[config.mk]
export PLATFORM = asap7
export DESIGN_NAME = z80_refresh_unit_flat
export DESIGN_NICKNAME = d
export VERILOG_FILES = /design/src/rtl/z80_refresh_unit_pkg.sv /design/src/rtl/z80_refresh_unit_if.sv /design/src/rtl/z80_refresh_unit_timer.sv /design/src/rtl/z80_refresh_unit.sv /design/src/flat_wrapper.sv
export SDC_FILE = /design/constraint.sdc
export NUM_CORES = 1
export LEC_CHECK = 0
export ABC_AREA = 1
export BUFFER_PORTS_ARGS = -buffer_cell BUFx2_ASAP7_75t_R
export CORE_AREA = 1 1 6.5 9.3
export CORNER = BC
export DETAILED_ROUTE_END_ITERATION = 7
export DIE_AREA = 0 0 7.5 10.3
export GPL_TIMING_DRIVEN = 1
export PLACE_DENSITY_LB_ADDON = 0.15
export SYNTH_ARGS = -nofsm -noshare
export SYNTH_HDL_FRONTEND = slang
export SYNTH_SLANG_ARGS = --single-unit
[constraint.sdc]
# times in ps, capacitances in fF
create_clock -name clk -period 290 [get_ports clk]
set_input_delay 29 -clock clk [delete_from_list [all_inputs] [get_ports clk]]
set_output_delay 29 -clock clk [all_outputs]
set_load 1 [all_outputs]
[src/rtl/z80_refresh_unit_pkg.sv]
// Shared Z80 definitions for the refresh unit: the refresh FSM state type and the R increment mask.
package z80_refresh_unit_pkg;

   typedef enum logic {
      IDLE = 1'b0,
      RFSH = 1'b1
   } rfsh_state_t;

   localparam logic [7:0] R_INC_MASK = 8'h7F;

   // R[6:0] counts modulo 128; R[7] is left as written by LD R,A.
   function automatic logic [7:0] r_increment(input logic [7:0] r);
      return ((r + 8'd1) & R_INC_MASK) | (r & ~R_INC_MASK);
   endfunction

endpackage

[src/rtl/z80_refresh_unit_if.sv]
// Bus between the CPU core and the refresh unit. z80fi_reg_r_in exists only when Z80FI_TRACE_EN is defined.
interface z80_refresh_unit_if;

   logic        refresh_start;
   logic [7:0]  reg_i;
   logic        r_write;
   logic [7:0]  r_wdata;
   logic        insn_start;
   logic [7:0]  reg_r;
   logic        refresh_active;
   logic [15:0] refresh_addr;
`ifdef Z80FI_TRACE_EN
   logic [7:0]  z80fi_reg_r_in;
`endif

   modport master (
      output refresh_start, reg_i, r_write, r_wdata, insn_start,
      input  reg_r, refresh_active, refresh_addr
`ifdef Z80FI_TRACE_EN
      , input z80fi_reg_r_in
`endif
   );

   modport slave (
      input  refresh_start, reg_i, r_write, r_wdata, insn_start,
      output reg_r, refresh_active, refresh_addr
`ifdef Z80FI_TRACE_EN
      , output z80fi_reg_r_in
`endif
   );

endinterface

[src/rtl/z80_refresh_unit_timer.sv]
// Refresh window timer: IDLE/RFSH state plus a 3-bit cycle counter; start is ignored while a window runs.
module z80_refresh_timer
   import z80_refresh_unit_pkg::*;
#(
   parameter int unsigned REFRESH_TCYCLES = 2
) (
   input  logic clk,
   input  logic reset_n,
   input  logic start,
   output logic active,
   output logic last
);

   localparam logic [2:0] LAST_CNT = 3'(REFRESH_TCYCLES - 1);

   rfsh_state_t state, next_state;
   logic [2:0]  cnt, next_cnt;

   always_ff @(posedge clk or negedge reset_n) begin
      if (!reset_n) begin
         state <= IDLE;
         cnt   <= '0;
      end else begin
         state <= next_state;
         cnt   <= next_cnt;
      end
   end

   always_comb begin
      next_state = state;
      next_cnt   = cnt;
      active     = 1'b0;
      last       = 1'b0;
      unique case (state)
         IDLE: begin
            if (start) begin
               next_state = RFSH;
               next_cnt   = '0;
            end
         end
         RFSH: begin
            active = 1'b1;
            if (cnt == LAST_CNT) begin
               last       = 1'b1;
               next_state = IDLE;
               next_cnt   = '0;
            end else begin
               next_cnt = cnt + 3'd1;
            end
         end
         default: next_state = IDLE;
      endcase
   end

endmodule

[src/rtl/z80_refresh_unit.sv]
// Z80 memory refresh unit: owns R, drives the {I,R} refresh address for a fixed window after each M1 T3.
// Optional instruction-start trace of R is enabled by defining Z80FI_TRACE_EN.
module z80_refresh_unit
   import z80_refresh_unit_pkg::*;
#(
   parameter int unsigned REFRESH_TCYCLES = 2
) (
   input  logic               clk,
   input  logic               reset_n,
   z80_refresh_unit_if.slave  bus
);

   logic        active;
   logic        last;
   logic        accept;
   logic [7:0]  r_q;
   logic [7:0]  r_latch;
   logic [7:0]  i_latch;

   z80_refresh_timer #(
      .REFRESH_TCYCLES(REFRESH_TCYCLES)
   ) u_timer (
      .clk     (clk),
      .reset_n (reset_n),
      .start   (bus.refresh_start),
      .active  (active),
      .last    (last)
   );

   assign accept = bus.refresh_start && !active;

   // The address latch is only loaded on an accepted start, so LD R,A mid-window cannot disturb it.
   always_ff @(posedge clk or negedge reset_n) begin
      if (!reset_n) begin
         r_latch <= '0;
         i_latch <= '0;
      end else if (accept) begin
         r_latch <= r_q;
         i_latch <= bus.reg_i;
      end
   end

   always_ff @(posedge clk or negedge reset_n) begin
      if (!reset_n) begin
         r_q <= '0;
      end else if (bus.r_write) begin
         r_q <= bus.r_wdata;
      end else if (last) begin
         r_q <= r_increment(r_q);
      end
   end

`ifdef Z80FI_TRACE_EN
   logic [7:0] trace_r;

   always_ff @(posedge clk or negedge reset_n) begin
      if (!reset_n) begin
         trace_r <= '0;
      end else if (bus.insn_start) begin
         trace_r <= r_q;
      end
   end

   assign bus.z80fi_reg_r_in = trace_r;
`else
   logic unused_insn_start;
   assign unused_insn_start = bus.insn_start;
`endif

   assign bus.reg_r          = r_q;
   assign bus.refresh_active = active;
   assign bus.refresh_addr   = {i_latch, r_latch};

endmodule

[src/flat_wrapper.sv]
// flat-port wrapper written by rule: the top's interface ports become plain ports
module z80_refresh_unit_flat import z80_refresh_unit_pkg::*;
#(
   parameter int unsigned REFRESH_TCYCLES = 2
)
  (clk, reset_n, bus_refresh_start, bus_reg_i, bus_r_write, bus_r_wdata, bus_insn_start, bus_reg_r, bus_refresh_active, bus_refresh_addr);
  z80_refresh_unit_if bus_i ();
  input  logic clk;
  input  logic reset_n;
  input wire logic [$bits(bus_i.refresh_start)-1:0] bus_refresh_start;
  input wire logic [$bits(bus_i.reg_i)-1:0] bus_reg_i;
  input wire logic [$bits(bus_i.r_write)-1:0] bus_r_write;
  input wire logic [$bits(bus_i.r_wdata)-1:0] bus_r_wdata;
  input wire logic [$bits(bus_i.insn_start)-1:0] bus_insn_start;
  output wire logic [$bits(bus_i.reg_r)-1:0] bus_reg_r;
  output wire logic [$bits(bus_i.refresh_active)-1:0] bus_refresh_active;
  output wire logic [$bits(bus_i.refresh_addr)-1:0] bus_refresh_addr;
  assign bus_i.refresh_start = bus_refresh_start;
  assign bus_i.reg_i = bus_reg_i;
  assign bus_i.r_write = bus_r_write;
  assign bus_i.r_wdata = bus_r_wdata;
  assign bus_i.insn_start = bus_insn_start;
  assign bus_reg_r = bus_i.reg_r;
  assign bus_refresh_active = bus_i.refresh_active;
  assign bus_refresh_addr = bus_i.refresh_addr;
  z80_refresh_unit #(.REFRESH_TCYCLES(REFRESH_TCYCLES)) u_core (.clk(clk), .reset_n(reset_n), .bus(bus_i));
endmodule
==> results.md, run 1 <==
* HPWL Detailed at 311.5 um
* CTS H-tree depth at 1
* Hold Vio Cnt, Final at 0
* Detailed router's first-iteration violation count at 51
* GRT Residual Overflow at 0
* Wire length per cell at 1.416 um
* CP Launch Type: register
* Synth cell types at 25
* Post-CTS setup repair buffer count at 0
* Fraction of layout cells with a size suffix above 1 at 0.3009
* DRT antenna net count at 0
* Sequential area share after synthesis at 0.4990
* Pwr dens at 23260 mW/mm2
* CTS resizes at 0
* DR vias at 1492
* Status: finished, final reports clean
* Synth area leader: DFFASRHQNx1
* Worst Setup End Kind: primary output
* Core area at 44.18 um2
* Worst hold start: bus_reg_i[3]
* Clk root buf: BUFx2
* Setup repair after global routing missed its margin: false
* CTS tree: built
* Worst Hold Class: input pin to register
* Worst R2R Path Depth at 3
* DRT Pass-1 Iters at 2
* Fill count at 258
* Area contributors post-synth: DFFASRHQNx1 50%, AO21x1 7.8%, NOR2x1 7.4%, INVx1 5.6%, NAND2x1 4.9%
* Vias per Instance at 5.217
* Flop2flop setup slack at 104 ps
* Critical Path RT at 261 ps
* Ys Warns at 1
* Seq cells post-synth at 28
* Chip height at 10.30 um
* Hold depth at 3
* Crit path largest cell delay at 81 ps
* Max cap viols at 0
* Tcrit/Tclk final at 0.6497
* PortBufs at 44
* Clock Sink Count at 28
* Worst r2r src: u_core.u_timer.state
* Commonest non-fill, non-tap cell in the layout: BUFx2
* Full die area at 77.25 um2
* Period minus WS final at 188.4 ps
* Total Nets Final at 248
* Clock Skew at 3.342 ps
* Syn Std Cell Area at 21.27 um2
* Area growth syn-to-layout at 29.95%
* Largest net degree at the start of global routing at 29
* Pins Over Slew Limit at 0
* Total track usage at 0.06703
* CTS max path bufs at 2
* Most frequent cells in the layout: 51 x BUFx2, 28 x DFFASRHQNx1, 28 x TIEHIx1
* Aggregate routed wire length at 405 um
* Final setup fails at 0
* Yosys top cell area share at 0.4990
* Worst Tran Pin Value at 93.94 ps
* Slew HR at 0.7064
* Fin Setup TNS at 0 ps
* Initial Util at 0.4815
* Worst-skew pair later-pin latency at 38 ps
* Lkg Pwr at 11.96 nW
* Routability cong. at 0.5130
* Inserted Diodes at 0
* CTS buffer count at 3
* Slowest CP cell: DFFASRHQNx1
* Critical Path AT at 159 ps
* RR Endpoint: u_core.bus.reg_r[0]
* Num ports at 46
* Rows at 30
* F_max at 5.307 GHz
* Hold endpoint: u_core.i_latch[3]
* Critical Path, Cell by Cell: INVx2, BUFx2
* Vias in the first global route at 1545
* Mapped Avg Cell Area at 0.1409 um2
* Clk slew on worst S/H paths at 34 ps
* Die span in x at 7.500 um
* Mapped Cells at 151
* Largest vdd supply drop at 9.099 mV
* Worst hold margin at 8.996 ps
* Crit Path Class: register to primary output
* Drc violations at 0
* First-pass GRT wire length at 694 um
* Critical Path Fanout Max at 12
-- critical path: cells and delay by family, from the launching register on --
kind	cells	cell delay, ps
flip-flops	1	81
buffers and inverters	2	40
-- per-layer routing --
layer,global-route usage,wire length [um],vias up
M2,0.1339,144,804
M6,0,0,0
M3,0.1403,207,72
M7,0,0,-
M1,-,-,592
M5,0.02723,21,0
M4,0.02471,31,24
-- layout make-up --
type | count | area [um2] | area share
sequential | 28 | 10.61 | 0.3840
multi-input combinational | 89 | 8.865 | 0.3207
timing repair buffer | 48 | 3.499 | 0.1266
tap | 60 | 1.750 | 0.06329
inverter | 29 | 1.298 | 0.04694
tie | 28 | 1.225 | 0.04430
clock buffer | 4 | 0.3937 | 0.01424
-- cell families (layout without fill, tap and decap cells) --
logic type      after synthesis  after routing  synth area share
compound gates               37             37            0.1775
xor+xnor                      3              3           0.02262
buf+inv                      33             81           0.08225
flops                        28             28            0.4990
other cells                   1             28          0.002056
simple gates                 49             49            0.2166
-- state kept, by name, indices dropped and copies added, names as in the netlist --
name	count
u_core.r_latch	8
u_core.i_latch	8
u_core.u_timer.state	1
u_core.bus.reg_r	8
u_core.u_timer.cnt	3
-- stage by stage --
step	cell area, um2	worst slack, ps	power, W	utilization	std cells
final	27.64	101.6	0.0006431	0.6257	286
after global routing	27.64	95.01	0.0006697	0.6257	286
after CTS	27.57	100.1	0.0006473	0.6241	285
after detailed placement	26.96	108.5	0.0005745	0.6102	278
after global placement	26.96	109.7	0.0005688	0.6102	278
after floorplan	22.45	142.6	0.0004914	-	178
-- Yosys cell counts, drive strengths merged --
| master | instances |
|---|---|
| AND3 | 9 |
| NAND3 | 1 |
| NOR3 | 1 |
| AOI22 | 2 |
| INV | 29 |
| AO21 | 20 |
| XNOR2 | 1 |
| TIEHI | 1 |
| XOR2 | 2 |
| DFFASRHQN | 28 |
| OA21 | 2 |
| NAND2 | 13 |
| OAI21 | 5 |
| BUF | 4 |
| NOR2 | 19 |
| AND2 | 6 |
| AOI21 | 7 |
| AO32 | 1 |
-- where the power goes --
part,switching (W),total [W],internal (W)
Clock,0.0000439,0.0000737,0.0000298
Sequential,0.0000487,0.000264,0.000215
Combinational,0.000157,0.000305,0.000148
Total,0.000250,0.000643,0.000393
-- what timing repair did --
action,CTS,global route
setup endpoints to repair,0,0
hold endpoints to repair,3,5
hold buffers,3,1
-- worst max-delay path by stage --
stage,from,to,slack [ps],depth (start not counted)
after detailed placement,u_core.u_timer.state,u_core.bus.reg_r[0],108,3
after CTS,u_core.u_timer.state,bus_refresh_active,100,2
after floorplan,u_core.u_timer.state,u_core.i_latch[0],143,4
after global routing,u_core.u_timer.state,bus_refresh_active,95,2
final,u_core.u_timer.state,bus_refresh_active,102,2
after global placement,u_core.u_timer.state,u_core.bus.reg_r[0],110,3
Note: power is estimated with default switching activity, not from simulation.
==> run 2: changes to the inputs <==
clock period = 190 ps   (was 290 ps; I/O delays follow)
==> run 2 against run 1 <==
  * The run now ends with negative hold slack unresolved
  * Utilization rose by 1.7 points
  * Wire length increased by 3.5%
  * Clock skew about the same
  * Sequential power increased by 50%
  * Critical path depth increased by 2
  * Sequential share of layout area shrank 1.0 points
  * Critical endpoint is now u_core.bus.reg_r[4]
  * Largest cell class unchanged
  * Largest power group unchanged
  * Highest routed layer unchanged
==> results.md, run 2 (synthesis gave the netlist of run 1 again) <==
* Slew HR at 0.7054 (-0.001073)
* Rows at 30 (unchanged)
* Worst-skew pair later-pin latency at 38 ps (about the same)
* Commonest non-fill, non-tap cell in the layout: BUFx2
* Most frequent cells in the layout: 60 x BUFx2, 28 x DFFASRHQNx1, 28 x TIEHIx1
* Post-CTS setup repair buffer count at 0 (unchanged)
* Critical Path Fanout Max at 9 (-3)
* Critical Path AT at 188 ps (+28 ps)
* Critical Path RT at 215 ps (-46 ps)
* Initial Util at 0.4815 (unchanged)
* Wire length per cell at 1.416 um (about the same)
* Period minus WS final at 163.1 ps
* Largest vdd supply drop at 14.28 mV (+57%)
* DRT antenna net count at 0 (unchanged)
* Pins Over Slew Limit at 0 (unchanged)
* Clock Sink Count at 28 (unchanged)
* Largest net degree at the start of global routing at 29 (unchanged)
* Max cap viols at 0 (unchanged)
* Routability cong. at 0.5131 (about the same)
* Fill count at 265 (+2.7%)
* Vias per Instance at 5.236 (+0.38%)
* Failing checks: negative hold slack
* Clock Skew at 3.318 ps (-0.02437 ps)
* Status: complete, but fails checks
* Pwr dens at 34840 mW/mm2 (+50%)
* GRT Residual Overflow at 0 (unchanged)
* First-pass GRT wire length at 704 um (+1.4%)
* Vias in the first global route at 1571 (+1.7%)
* Total Power at 0.0009890 W (+54%)
* DR vias at 1550 (+3.9%)
* CTS buffer count at 3 (unchanged)
* Fin Setup TNS at 0 ps (unchanged)
* Num ports at 46 (unchanged)
* Total track usage at 0.06914 (+0.002113)
* Aggregate routed wire length at 419 um (+3.5%)
* Die span in x at 7.500 um (unchanged)
* Lkg Pwr at 12.41 nW (+3.8%)
* Full die area at 77.25 um2 (unchanged)
* CTS tree: built
* Hold Vio Cnt, Final at 1 (+1)
* HPWL Detailed at 312.1 um (+0.19%)
* Worst hold margin at -0.05100 ps (-9.047 ps)
* Total Nets Final at 258 (+4.0%)
* Chip height at 10.30 um (unchanged)
* CP Launch Type: register
* DRT Pass-1 Iters at 3 (+1)
* Clk slew on worst S/H paths at 33 ps (about the same)
* Setup repair after global routing missed its margin: false
* Detailed router's first-iteration violation count at 32 (-37%)
* F_max at 6.130 GHz
* Core area at 44.18 um2 (unchanged)
* Drc violations at 0 (unchanged)
* Area growth syn-to-layout at 33.45%
* CTS H-tree depth at 1 (unchanged)
* Inserted Diodes at 0 (unchanged)
* Final setup fails at 0 (unchanged)
* Tcrit/Tclk final at 0.8586
* Worst Setup End Kind: register
* Worst Tran Pin Value at 94.29 ps (+0.3434 ps)
* Fraction of layout cells with a size suffix above 1 at 0.3305 (+0.02962)
* Clk root buf: BUFx2
* Crit Path Class: register to register
* PortBufs at 44 (unchanged)
* Worst Hold Class: input pin to asynchronous set/reset pin
* CTS max path bufs at 2 (unchanged)
==> run 2: changes by cell type in the layout (fill, tap and decap cells not counted), sizes merged <==
cell / change
BUF: +10
==> run 2: path summary, 6_finish.rpt <==
kind,from,end,slack (ps),cells after the start
max,u_core.u_timer.state,u_core.bus.reg_r[4],27,4
min,reset_n,u_core.i_latch[1],-0.05,2
max reg2reg,u_core.u_timer.state,u_core.bus.reg_r[4],27,4
min reg2reg,u_core.i_latch[3],u_core.i_latch[3],49,2
max in group asynchronous,reset_n,u_core.u_timer.state,166,2
min in group clk,bus_reg_i[0],u_core.i_latch[0],1,3
==> run 2: metal layers <==
| layer | vias to the layer above | global-route usage | routed length, um |
|---|---|---|---|
| M1 | 612 | - | - |
| M4 | 24 | 0.02156 | 33 |
| M5 | 0 | 0.02827 | 21 |
| M3 | 86 | 0.1504 | 225 |
| M6 | 0 | 0 | 0 |
| M7 | - | 0 | 0 |
| M2 | 828 | 0.1345 | 138 |
==> run 2: where the power goes <==
group          switching [W]  internal (W)
Sequential         0.0000660      0.000329
Combinational       0.000250      0.000233
Clock              0.0000653     0.0000455
Total               0.000381      0.000608
==> run 2: what timing repair did <==
action,in CTS,in global routing
endpoints found under the setup margin,0,0
hold buffers,13,0
endpoints found under the hold margin,40,0
resized for setup,0,0
==> run 2: layout make-up <==
type / instances / area [um2] / area share
multi-input cells: 89 / 8.865 / 0.3123
flip-flops and latches: 28 / 10.61 / 0.3739
clock buffers: 4 / 0.3937 / 0.01387
repair buffers: 58 / 4.243 / 0.1495
tie cells: 28 / 1.225 / 0.04314
well taps: 60 / 1.750 / 0.06163
inverters: 29 / 1.298 / 0.04571
==> run 2: critical path, cell delays in order, from the launching register on <==
cell	delay, ps
DFFASRHQNx1	65
NOR2x2	22
AOI21x1	38
AOI21x1	15
OAI21x1	8
==> run 2: stage by stage <==
step / instance area, um2 / hold slack, ps / instances / setup WS, ps / utilization
finish: 28.39 / -0.05100 / 296 / 26.86 / 0.6426
detailed placement: 27.05 / 33.25 / 279 / 30.86 / 0.6122
CTS: 28.39 / 0.2812 / 296 / 26.59 / 0.6426
global placement: 27.05 / 33.02 / 279 / 32.36 / 0.6122
global route: 28.39 / 0.1324 / 296 / 20.68 / 0.6426
floorplan: 22.45 / 2.097 / 178 / 42.63 / -
==> run 3: changes to the inputs <==
CELL_PAD_IN_SITES_DETAIL_PLACEMENT = 1   (was not set)
CELL_PAD_IN_SITES_GLOBAL_PLACEMENT = 1   (was not set)
CORE_AREA = 1 1 7 10.2   (was 1 1 6.5 9.3)
DIE_AREA = 0 0 8 11.2   (was 0 0 7.5 10.3)
==> run 3 against run 2 <==
  * The run now ends clean
  * Power fell by 2.3%
  * Clock power fell by 24%
  * First-iteration DRC count fell by 6.3%
  * Count of clock-buffer cells in the layout fell by 1
  * Sequential share of layout area rose by 0.19 points
  * Register-to-register slack barely moved
  * Combinational power rose by 0.8%
  * Via count fell by 1.1%
  * Global-route usage fell by 0.50 points
  * Largest cell class unchanged
==> results.md, run 3 (synthesis gave the netlist of run 1 again) <==
* Core area at 52.93 um2 (+20%)
* Area growth syn-to-layout at 32.76%
* Crit-path leading delay family: flip-flops
* Clk root buf: BUFx2
* CTS max path bufs at 2 (unchanged)
* Tcrit/Tclk final at 0.8602 (+0.001539)
* CTS tree: built
* Crit path buffers/inverters at 1 (+1)
* Critical path depth in cells at 3 (-1)
* F_max at 6.119 GHz (-0.18%)
* Worst-skew pair later-pin latency at 37 ps (about the same)
* Worst Hold Class: input pin to register
* Slowest CP cell: DFFASRHQNx1
* Pwr dens at 34200 mW/mm2 (-1.8%)
* Worst r2r src: u_core.u_timer.state
* Lkg Pwr at 12.17 nW (-1.9%)
* Drc violations at 0 (unchanged)
* Most frequent cells in the layout: 58 x BUFx2, 28 x DFFASRHQNx1, 28 x TIEHIx1
* Max cap viols at 0 (unchanged)
* Fin Setup TNS at 0 ps (unchanged)
* Critical Path Fanout Max at 18 (+9)
* Vias per Instance at 5.127 (-2.1%)
* Wire length per cell at 1.458 um (+3.0%)
* Util after Layout at 0.5336 (-0.1090)
* Setup crit start: u_core.u_timer.state
* Setup repair after global routing missed its margin: false
* Crit path capture: u_core.i_latch[3]
* Hold Vio Cnt, Final at 0 (-1)
* Vias in the first global route at 1663 (+5.9%)
* Pins Over Slew Limit at 0 (unchanged)
* Total Nets Final at 256 (-0.78%)
* Worst R2R Path Depth at 3 (-1)
* Clk slew on worst S/H paths at 32 ps (-2 ps)
* GRT Residual Overflow at 0 (unchanged)
* Critical Path AT at 188 ps (about the same)
* RR Endpoint: u_core.i_latch[3]
* PortBufs at 44 (unchanged)
* Worst hold margin at 1.088 ps (+1.139 ps)
* DRT antenna net count at 0 (unchanged)
* Worst Tran Pin Value at 89.79 ps (-4.499 ps)
* Rows at 33 (+10%)
* Routability cong. at 0.5096 (-0.68%)
* Period minus WS final at 163.4 ps (+0.2925 ps)
* Flop2flop setup slack at 27 ps (about the same)
* Detailed router's first-iteration violation count at 30 (-6.3%)
* Total track usage at 0.06414 (-0.005001)
* Clock Sink Count at 28 (unchanged)
* Die span in x at 8 um (+6.7%)
* CTS resizes at 0 (unchanged)
* Inserted Diodes at 0 (unchanged)
* Fraction of layout cells with a size suffix above 1 at 0.3219 (-0.008620)
* Largest net degree at the start of global routing at 29 (unchanged)
* Status: finished, final reports clean
* Num ports at 46 (unchanged)
* Clock Skew at 2.985 ps (-0.3330 ps)
* Critical Path, Cell by Cell: AND2x4, INVx1, AO21x1
* Chip height at 11.20 um (+8.7%)
* Fin cells at 299 (+1.0%)
* DR vias at 1533 (-1.1%)
* DRT Pass-1 Iters at 3 (unchanged)
* Pre-CTS setup slack at 30.49 ps (-0.3751 ps)
* Initial Util at 0.4019 (-0.07959)
* Worst Setup End Kind: register
* First-pass GRT wire length at 746 um (+6.0%)
* Full die area at 89.60 um2 (+16%)
* Final setup fails at 0 (unchanged)
* CTS buffer count at 3 (unchanged)
* Largest vdd supply drop at 5.114 mV (-64%)
* CTS H-tree depth at 1 (unchanged)
* Crit Path Class: register to register
* CP Launch Type: register
* HPWL Detailed at 346.6 um (+11%)
* Dpl cells at 285 (+2.2%)
* Critical Path RT at 215 ps (about the same)
* Aggregate routed wire length at 436 um (+4.1%)
* Crit path largest cell delay at 66 ps (about the same)
* PnR worst setup slack at 26.57 ps (-0.2925 ps)
* Commonest non-fill, non-tap cell in the layout: BUFx2
* Slew HR at 0.7194 (+0.01406)
==> run 3: cell types whose count changed in the layout (fill, tap and decap cells not counted), sizes merged <==
cell	previous run	this run
BUF	62	59
==> run 3: worst min path at each step <==
stage	endpoint	start	depth (start not counted)	slack, ps
3_3_place_gp	u_core.bus.reg_r[3]	bus_r_wdata[3]	3	33
6_report	u_core.i_latch[5]	bus_reg_i[5]	3	1
3_5_place_dp	u_core.bus.reg_r[7]	bus_r_wdata[7]	2	33
4_1_cts	u_core.i_latch[3]	bus_reg_i[3]	3	0.2
2_1_floorplan	u_core.bus.reg_r[0]	reset_n	0	2
5_1_grt	u_core.i_latch[5]	bus_reg_i[5]	3	0.08
==> run 3: routing by layer <==
layer	up-vias	wire, um	GRT usage
M3	77	237	0.1471
M6	0	0	0
M5	0	16	0.02015
M4	24	31	0.01765
M7	-	0	0
M2	825	151	0.1249
M1	607	-	-
==> run 3: cell type report <==
type / count / area, um2
Sequential cell: 28 / 10.61
Inverter: 29 / 1.298
Tap cell: 66 / 1.925
Clock buffer: 3 / 0.2187
Multi-Input combinational cell: 89 / 8.865
Tie cell: 28 / 1.225
Timing Repair Buffer: 56 / 4.097
Fill cell: 409 / 24.68
==> run 3: repair_timing <==
item	CTS	global route
hold buffers	8	3
endpoints found under the hold margin	35	3
setup buffers	0	0
setup endpoints to repair	0	0
==> run 3: metrics by stage <==
stage,power (W),instance area [um2]
final,0.0009658,28.24
after detailed placement,0.0008877,27.22
after floorplan,0.0007501,22.45
after global placement,0.0008746,27.22
after CTS,0.0009726,28.02
after global routing,0.001009,28.24
==> run 3: tightest hold or removal path: cells and delay by family <==
| family | cells | cell delay [ps] |
|---|---|---|
| AOI/OAI and AO/OA | 1 | 13 |
| buffers and inverters | 1 | 11 |
| and+or+nand+nor | 1 | 11 |
==> run 3: report_power, final <==
group          switching (W)  leakage (nW)   total, W  internal (W)
registers          0.0000663          3.17   0.000395      0.000329
clock network      0.0000622         0.130  0.0000840     0.0000218
logic               0.000254          8.87   0.000487      0.000233
